**src/rtl/memory_stage_pkg.sv**
```systemverilog
// Shared opcode field positions, access-size encodings and FSM states for the memory stage.
package memory_stage_pkg;
  localparam int OPLEN = 8;

  localparam int MEM_EN_BIT       = 0;
  localparam int MEM_WE_BIT       = 1;
  localparam int MEM_SIZE_BIT_L   = 2;
  localparam int MEM_SIZE_BIT_M   = 3;
  localparam int MEM_UNSIGNED_BIT = 4;

  localparam logic [1:0] MEM_SIZE_B = 2'b00;
  localparam logic [1:0] MEM_SIZE_H = 2'b01;
  localparam logic [1:0] MEM_SIZE_W = 2'b10;

  typedef enum logic [1:0] {ST_IDLE, ST_BUSY, ST_HOLD} mem_state_e;

  function automatic logic [1:0] op_size(input logic [OPLEN-1:0] op);
    return op[MEM_SIZE_BIT_M:MEM_SIZE_BIT_L];
  endfunction
endpackage

```
**src/rtl/memory_stage_if.sv**
```systemverilog
// Data-memory bus: request held until ack, read data valid in the ack cycle.
interface memory_stage_if #(parameter int XLEN = 32);
  logic            dmem_req;
  logic            dmem_we;
  logic [XLEN-1:0] dmem_addr;
  logic [3:0]      dmem_be;
  logic [XLEN-1:0] dmem_wdata;
  logic            dmem_ack;
  logic [XLEN-1:0] dmem_rdata;

  modport master (output dmem_req, dmem_we, dmem_addr, dmem_be, dmem_wdata,
                  input  dmem_ack, dmem_rdata);
  modport slave  (input  dmem_req, dmem_we, dmem_addr, dmem_be, dmem_wdata,
                  output dmem_ack, dmem_rdata);
endinterface

```
**src/rtl/memory_stage_align.sv**
```systemverilog
// Combinational store lane/byte-enable generator and load lane extractor/extender.
module mem_align
  import memory_stage_pkg::*;
#(
  parameter int XLEN = 32
) (
  input  logic [1:0]      st_size,
  input  logic [1:0]      st_a,
  input  logic [XLEN-1:0] st_data,
  output logic [3:0]      st_be,
  output logic [XLEN-1:0] st_wdata,
  input  logic [1:0]      ld_size,
  input  logic            ld_unsigned,
  input  logic [1:0]      ld_a,
  input  logic [XLEN-1:0] ld_rdata,
  output logic [XLEN-1:0] ld_data
);
  logic [7:0]  ld_byte;
  logic [15:0] ld_half;

  always_comb begin
    st_be    = 4'b1111;
    st_wdata = st_data;
    case (st_size)
      MEM_SIZE_B: begin
        st_be    = 4'b0001 << st_a;
        st_wdata = {4{st_data[7:0]}};
      end
      MEM_SIZE_H: begin
        st_be    = 4'b0011 << {st_a[1], 1'b0};
        st_wdata = {2{st_data[15:0]}};
      end
      default: ;
    endcase
  end

  // Misaligned addresses fall onto the lane chosen by the upper address bits only.
  always_comb begin
    ld_byte = ld_rdata[{ld_a, 3'b000} +: 8];
    ld_half = ld_rdata[{ld_a[1], 4'b0000} +: 16];
    case (ld_size)
      MEM_SIZE_B: ld_data = ld_unsigned ? {{(XLEN-8){1'b0}}, ld_byte}
                                        : {{(XLEN-8){ld_byte[7]}}, ld_byte};
      MEM_SIZE_H: ld_data = ld_unsigned ? {{(XLEN-16){1'b0}}, ld_half}
                                        : {{(XLEN-16){ld_half[15]}}, ld_half};
      default:    ld_data = ld_rdata;
    endcase
  end
endmodule

```
**src/rtl/memory_stage.sv**
```systemverilog
// Memory-access stage between execute and writeback; issues one bus access per memory phase.
// Optional MISALIGN_CHECK_EN adds misalign_err and suppresses misaligned bus accesses.
module memory_stage
  import memory_stage_pkg::*;
#(
  parameter int XLEN = 32
) (
  input  logic             clk,
  input  logic             rst,
  input  logic             phase_memory,
  input  logic [OPLEN-1:0] decoded_op_em,
  input  logic [4:0]       rdsel_em,
  input  logic [XLEN-1:0]  next_pc_em,
  input  logic [XLEN-1:0]  alu_out_em,
  input  logic [XLEN-1:0]  rs2data_em,
  input  logic             jump_state_em,
  output logic [OPLEN-1:0] decoded_op_mw,
  output logic [4:0]       rdsel_mw,
  output logic [XLEN-1:0]  next_pc_mw,
  output logic [XLEN-1:0]  alu_out_mw,
  output logic             jump_state_mw,
  output logic [XLEN-1:0]  mem_out_mw,
  memory_stage_if.master   dmem,
  output logic             stall_memory
`ifdef MISALIGN_CHECK_EN
  ,
  output logic             misalign_err
`endif
);
  mem_state_e      state;
  logic [1:0]      a_q;
  logic            mem_en;
  logic            misaligned;
  logic [3:0]      st_be;
  logic [XLEN-1:0] st_wdata;
  logic [XLEN-1:0] ld_data;

  assign mem_en = decoded_op_em[MEM_EN_BIT];

`ifdef MISALIGN_CHECK_EN
  assign misaligned = mem_en &&
                      ((op_size(decoded_op_em) == MEM_SIZE_H && alu_out_em[0]) ||
                       (op_size(decoded_op_em) == MEM_SIZE_W && alu_out_em[1:0] != 2'b00));
`else
  assign misaligned = 1'b0;
`endif

  assign stall_memory = (state == ST_BUSY) ||
                        (state == ST_IDLE && phase_memory && mem_en && !misaligned);

  mem_align #(.XLEN(XLEN)) u_align (
    .st_size     (op_size(decoded_op_em)),
    .st_a        (alu_out_em[1:0]),
    .st_data     (rs2data_em),
    .st_be       (st_be),
    .st_wdata    (st_wdata),
    .ld_size     (op_size(decoded_op_mw)),
    .ld_unsigned (decoded_op_mw[MEM_UNSIGNED_BIT]),
    .ld_a        (a_q),
    .ld_rdata    (dmem.dmem_rdata),
    .ld_data     (ld_data)
  );

  always_ff @(posedge clk) begin
    if (rst) begin
      state           <= ST_IDLE;
      a_q             <= '0;
      decoded_op_mw   <= '0;
      rdsel_mw        <= '0;
      next_pc_mw      <= '0;
      alu_out_mw      <= '0;
      jump_state_mw   <= 1'b0;
      mem_out_mw      <= '0;
      dmem.dmem_req   <= 1'b0;
      dmem.dmem_we    <= 1'b0;
      dmem.dmem_addr  <= '0;
      dmem.dmem_be    <= '0;
      dmem.dmem_wdata <= '0;
`ifdef MISALIGN_CHECK_EN
      misalign_err    <= 1'b0;
`endif
    end else begin
      case (state)
        ST_IDLE: if (phase_memory) begin
          decoded_op_mw <= decoded_op_em;
          rdsel_mw      <= rdsel_em;
          next_pc_mw    <= next_pc_em;
          alu_out_mw    <= alu_out_em;
          jump_state_mw <= jump_state_em;
          mem_out_mw    <= '0;
          a_q           <= alu_out_em[1:0];
`ifdef MISALIGN_CHECK_EN
          misalign_err  <= misaligned;
`endif
          if (mem_en && !misaligned) begin
            dmem.dmem_req   <= 1'b1;
            dmem.dmem_we    <= decoded_op_em[MEM_WE_BIT];
            dmem.dmem_addr  <= {alu_out_em[XLEN-1:2], 2'b00};
            dmem.dmem_be    <= st_be;
            dmem.dmem_wdata <= st_wdata;
            state           <= ST_BUSY;
          end else begin
            state <= ST_HOLD;
          end
        end
        ST_BUSY: if (dmem.dmem_ack) begin
          mem_out_mw    <= ld_data;
          dmem.dmem_req <= 1'b0;
          state         <= ST_HOLD;
        end
        // Wait for the phase to drop so a long phase never issues twice.
        ST_HOLD: if (!phase_memory) state <= ST_IDLE;
        default: state <= ST_IDLE;
      endcase
    end
  end
endmodule

```
**src/flat_wrapper.sv**
```systemverilog
// flat-port wrapper written by rule: the top's interface ports become plain ports
module memory_stage_flat import memory_stage_pkg::*;
#(
  parameter int XLEN = 32
)
  (clk, rst, phase_memory, decoded_op_em, rdsel_em, next_pc_em, alu_out_em, rs2data_em, jump_state_em, decoded_op_mw, rdsel_mw, next_pc_mw, alu_out_mw, jump_state_mw, mem_out_mw, stall_memory, dmem_dmem_req, dmem_dmem_we, dmem_dmem_addr, dmem_dmem_be, dmem_dmem_wdata, dmem_dmem_ack, dmem_dmem_rdata);
  memory_stage_if #(.XLEN(XLEN)) dmem_i ();
  input  logic clk;
  input  logic rst;
  input  logic phase_memory;
  input  logic [OPLEN-1:0] decoded_op_em;
  input  logic [4:0] rdsel_em;
  input  logic [XLEN-1:0] next_pc_em;
  input  logic [XLEN-1:0] alu_out_em;
  input  logic [XLEN-1:0] rs2data_em;
  input  logic jump_state_em;
  output logic [OPLEN-1:0] decoded_op_mw;
  output logic [4:0] rdsel_mw;
  output logic [XLEN-1:0] next_pc_mw;
  output logic [XLEN-1:0] alu_out_mw;
  output logic jump_state_mw;
  output logic [XLEN-1:0] mem_out_mw;
  output logic stall_memory;
  output wire logic [$bits(dmem_i.dmem_req)-1:0] dmem_dmem_req;
  output wire logic [$bits(dmem_i.dmem_we)-1:0] dmem_dmem_we;
  output wire logic [$bits(dmem_i.dmem_addr)-1:0] dmem_dmem_addr;
  output wire logic [$bits(dmem_i.dmem_be)-1:0] dmem_dmem_be;
  output wire logic [$bits(dmem_i.dmem_wdata)-1:0] dmem_dmem_wdata;
  input wire logic [$bits(dmem_i.dmem_ack)-1:0] dmem_dmem_ack;
  input wire logic [$bits(dmem_i.dmem_rdata)-1:0] dmem_dmem_rdata;
  assign dmem_dmem_req = dmem_i.dmem_req;
  assign dmem_dmem_we = dmem_i.dmem_we;
  assign dmem_dmem_addr = dmem_i.dmem_addr;
  assign dmem_dmem_be = dmem_i.dmem_be;
  assign dmem_dmem_wdata = dmem_i.dmem_wdata;
  assign dmem_i.dmem_ack = dmem_dmem_ack;
  assign dmem_i.dmem_rdata = dmem_dmem_rdata;
  memory_stage #(.XLEN(XLEN)) u_core (.clk(clk), .rst(rst), .phase_memory(phase_memory), .decoded_op_em(decoded_op_em), .rdsel_em(rdsel_em), .next_pc_em(next_pc_em), .alu_out_em(alu_out_em), .rs2data_em(rs2data_em), .jump_state_em(jump_state_em), .decoded_op_mw(decoded_op_mw), .rdsel_mw(rdsel_mw), .next_pc_mw(next_pc_mw), .alu_out_mw(alu_out_mw), .jump_state_mw(jump_state_mw), .mem_out_mw(mem_out_mw), .dmem(dmem_i), .stall_memory(stall_memory));
endmodule
```
**config.mk**
```make
export PLATFORM = asap7
export DESIGN_NAME = memory_stage_flat
export DESIGN_NICKNAME = d
export VERILOG_FILES = /design/src/rtl/memory_stage_pkg.sv /design/src/rtl/memory_stage_if.sv /design/src/rtl/memory_stage_align.sv /design/src/rtl/memory_stage.sv /design/src/flat_wrapper.sv
export SDC_FILE = /design/constraint.sdc
export NUM_CORES = 1
export LEC_CHECK = 0
export CORE_ASPECT_RATIO = 0.75
export CORE_MARGIN = 1
export CORE_UTILIZATION = 55
export CORNER = TC
export CTS_CLUSTER_DIAMETER = 50
export DETAILED_ROUTE_END_ITERATION = 12
export DONT_BUFFER_PORTS = 1
export PLACE_DENSITY = 0.73
export SLEW_MARGIN = 20
export SYNTH_ARGS = -nofsm -noshare
export SYNTH_HDL_FRONTEND = slang
export SYNTH_SLANG_ARGS = --single-unit
```
**constraint.sdc**
```tcl
# times in ps, capacitances in fF
create_clock -name clk -period 230 [get_ports clk]
set_input_delay 34.5 -clock clk [delete_from_list [all_inputs] [get_ports clk]]
set_output_delay 34.5 -clock clk [all_outputs]
set_load 1 [all_outputs]
```
==> impl_metrics.csv <==
group,metric,value,unit
global_route,grt-ovfl-total,0,
detailed_routing,drt-initial-drc-count,413,
timing,tns,-5351,ps
final_layout,num_antenna_cells,0,
timing,rsz0062_at_grt,"yes",
placed_design,dp_hpwl,2112,µm
clock_tree,cts-htree-levels,4,
synth,avgSynthCellArea,0.1262,µm²
critical_path,regToRegStartpoint,"u_core.state[1]$_SDFFE_PP0P_",
critical_path,reg2reg_depth,9,
timing,maxSlewViolCount,0,
global_route,grt_pass1_vias,8984,
min_path,hold_class,"input port to flip-flop",
min_path,min_from,"alu_out_em[1]",
die,num_rows,47,
critical_path,r2r_slack,-46,ps
clock_tree,cts_made_buffers,17,
timing,slew_headroom,0.3619,
synth,yosysWarnings,1,
detailed_routing,via_per_inst,7.693,
clock_tree,cts.sinks,180,
timing,finalWorstSetupSlack,-46.35,ps
outcome,violations,"negative setup slack",
synth,netlist_area,120.3,µm²
placed_design,pre_cts_ws,-27.90,ps
clock_tree,clk_latency,86,ps
timing,tightest_slew,204.2,ps
power_and_ir_drop,power,2.477,mW
clock_tree,path_clk_slew,19,ps
clock_tree,root_buffer,"BUFx4",
final_layout,drive_gt1_frac,0.5721,
detailed_routing,vias,11190,
timing,period_share,1.202,
outcome,run_status,"finished with violations",
synth,syn_inst,953,
clock_tree,cts_tree,"built",
global_route,grt_max_degree,54,
critical_path,worstSetupStartpointType,"flip-flop",
detailed_routing,wirelength,3816,µm
detailed_routing,drc_errors,0,
synth,synthFlopType,"DFFHQNx1",
final_layout,final_util,0.7632,
placed_design,dpl.cell_count,1009,
critical_path,crit_fanout,11,
timing,period_needed,276.3,ps
synth,ys_types,32,
final_layout,fillers,847,
critical_path,slowest_delay,58,ps
power_and_ir_drop,power.density,15040,nW/µm²
placed_design,globalplace.congestion,0.6072,
critical_path,worstPathArrival,354,ps
timing,max_freq,3619,MHz
critical_path,path_buf_inv,6,
clock_tree,cts_max_path_buffers,2,
timing,finalSetupViolCount,173,
critical_path,slowest_stage,"DFFHQNx1",
critical_path,crit_type,"flip-flop to flip-flop",
die,ios,327,
final_layout,fin_area,164.7,µm²
placed_design,placed_area,121.4,µm²
power_and_ir_drop,leakage,151.8,nW
power_and_ir_drop,ir_drop,6.730,mV
critical_path,cp_cell_sequence,"AND3x4 > BUFx3 > BUFx6f > BUFx12f > BUFx12f > BUFx6f > BUFx12f > OR2x2 > OA211x2",
global_route,track_usage,0.1356,
die,die_h,14.81,µm
synth,async_reset_ff_frac,0,
die,die_x,19.08,µm
timing,fin_worst_skew,5.620,ps
die,core,215.9,µm²
final_layout,nets,1493,
flow_run,max_cap_viol_count,0,
synth,ys_ff_latch,180,
final_layout,final_cell_count_no_fill,1454,
detailed_routing,antenna_left,0,
synth,seq_area_frac_synth,0.4363,
min_path,min_path_cells,4,
detailed_routing,drt-pass1-iter-count,5,
die,start_util,0.5573,
final_layout,area_growth,36.94,%
timing,hold_ws,3.075,ps
die,die_area,282.5,µm²
timing,finalHoldViolations,0,
min_path,min_to,"u_core.dmem.dmem_be[1]$_SDFFE_PP0P_",
critical_path,reg2reg_to,"u_core.next_pc_mw[22]$_SDFFE_PP0P_",
critical_path,crit_family,"buffers and inverters",
critical_path,end_kind,"flip-flop",
detailed_routing,detail_route.wl_per_cell,2.624,µm
critical_path,cp_common_cell,"BUFx12f",
placed_design,io_buffers,0,
critical_path,cp_data_required_time,308,ps
global_route,grt_pass1_wl,4847,µm
placed cells by master, fill, tap and decap left out, types with 17 or more instances in the layout:
cell and n:
OR2x2 75, AO221x1 24, BUFx6f 28, BUFx12f 24, AND2x2 20, OA211x2 151, INVx1 180, BUFx10 17
NAND2x1 42, BUFx2 360, BUFx3 33, AO21x1 86, AOI21x1 20, DFFHQNx1 179, OA21x2 24
worst reg2reg max path, delay by kind of cell, from the launching register on:
family,cells,stage delay (ps)
buf+inv,6,117
compound gates,1,35
flops,1,58
simple gates,2,60
per-layer routing:
layer  wire length, µm  GRT usage  up-vias
M7                   5  0.0008292        -
M1                   -          -     4025
M5                 224    0.04284        2
M2                1182     0.3035     5593
M6                   0   0.001125        2
M3                1683     0.2405     1300
M4                 720    0.08040      264
cell usage after synthesis (all sizes together) (3+ instances only):
cell type / instances / area [µm²]
INV: 186 / 8.209
DFFHQN: 180 / 52.49
OA211: 151 / 17.61
AO21: 87 / 7.611
BUF: 78 / 6.109
OR2: 75 / 6.561
NAND2: 45 / 3.995
AO221: 27 / 3.980
OA21: 24 / 2.449
AND2: 22 / 1.925
AOI21: 20 / 2.333
AO22: 16 / 2.114
AO32: 13 / 1.516
AND3: 9 / 0.9040
AO222: 5 / 0.8748
NOR2: 4 / 0.3499
OR3: 4 / 0.3499
AOI22: 3 / 0.4374
area by class of cell:
cell class / count / area [µm²] / area share
clock buffers: 18 / 3.485 / 0.02115
tie cells: 2 / 0.08748 / 0.0005310
flip-flops and latches: 180 / 52.50 / 0.3187
repair buffers: 449 / 40.05 / 0.2431
clock inverters: 14 / 3.339 / 0.02027
inverters: 186 / 8.281 / 0.05027
well taps: 94 / 2.741 / 0.01664
multi-input cells: 511 / 54.25 / 0.3293
worst max path at each step:
stage	startpoint	slack [ps]	cells past startpoint	endpoint
2_1_floorplan	u_core.a_q[0]$_SDFFE_PP0P_	-8	7	u_core.mem_out_mw[20]$_SDFFE_PP0P_
3_3_place_gp	u_core.alu_out_mw[1]$_SDFFE_PP0P_	-22	6	u_core.mem_out_mw[30]$_SDFFE_PP0P_
3_5_place_dp	u_core.alu_out_mw[1]$_SDFFE_PP0P_	-28	6	u_core.mem_out_mw[30]$_SDFFE_PP0P_
4_1_cts	u_core.state[1]$_SDFFE_PP0P_	-47	4	stall_memory
5_1_grt	u_core.state[1]$_SDFFE_PP0P_	-53	4	stall_memory
6_report	u_core.state[1]$_SDFFE_PP0P_	-46	9	u_core.next_pc_mw[22]$_SDFFE_PP0P_
cell families (layout without fill, tap and decap cells):
group | after synthesis | in the layout | synth area share
AO/OA/AOI/OAI | 349 | 350 | 0.3272
other | 1 | 2 | 0.0003636
AND/OR/NAND/NOR | 159 | 161 | 0.1171
buffers and inverters | 264 | 667 | 0.1190
flip-flops | 180 | 180 | 0.4363
repair_timing:
action                     CTS  global route
cloned                       5            22
hold endpoints to repair   179            95
resized for setup           23            76
hold buffers               212           146
setup buffers               10            18
setup endpoints to repair   35           174
pin swaps                  102            23
state kept, by name, summed over array words and instances (netlist names), 2 cells and up:
name                    count
u_core.dmem.dmem_be         4
u_core.state                2
u_core.dmem.dmem_addr      30
u_core.dmem.dmem_wdata     32
u_core.rdsel_mw             5
u_core.decoded_op_mw        8
u_core.mem_out_mw          32
u_core.next_pc_mw          32
u_core.alu_out_mw          31
report_power, final:
part,switching (mW),total (mW),internal (mW)
logic,0.290,0.652,0.362
registers,0.0221,1.04,1.01
clock network,0.428,0.790,0.362
total,0.740,2.48,1.74
Note: power is estimated with default switching activity, not from simulation.
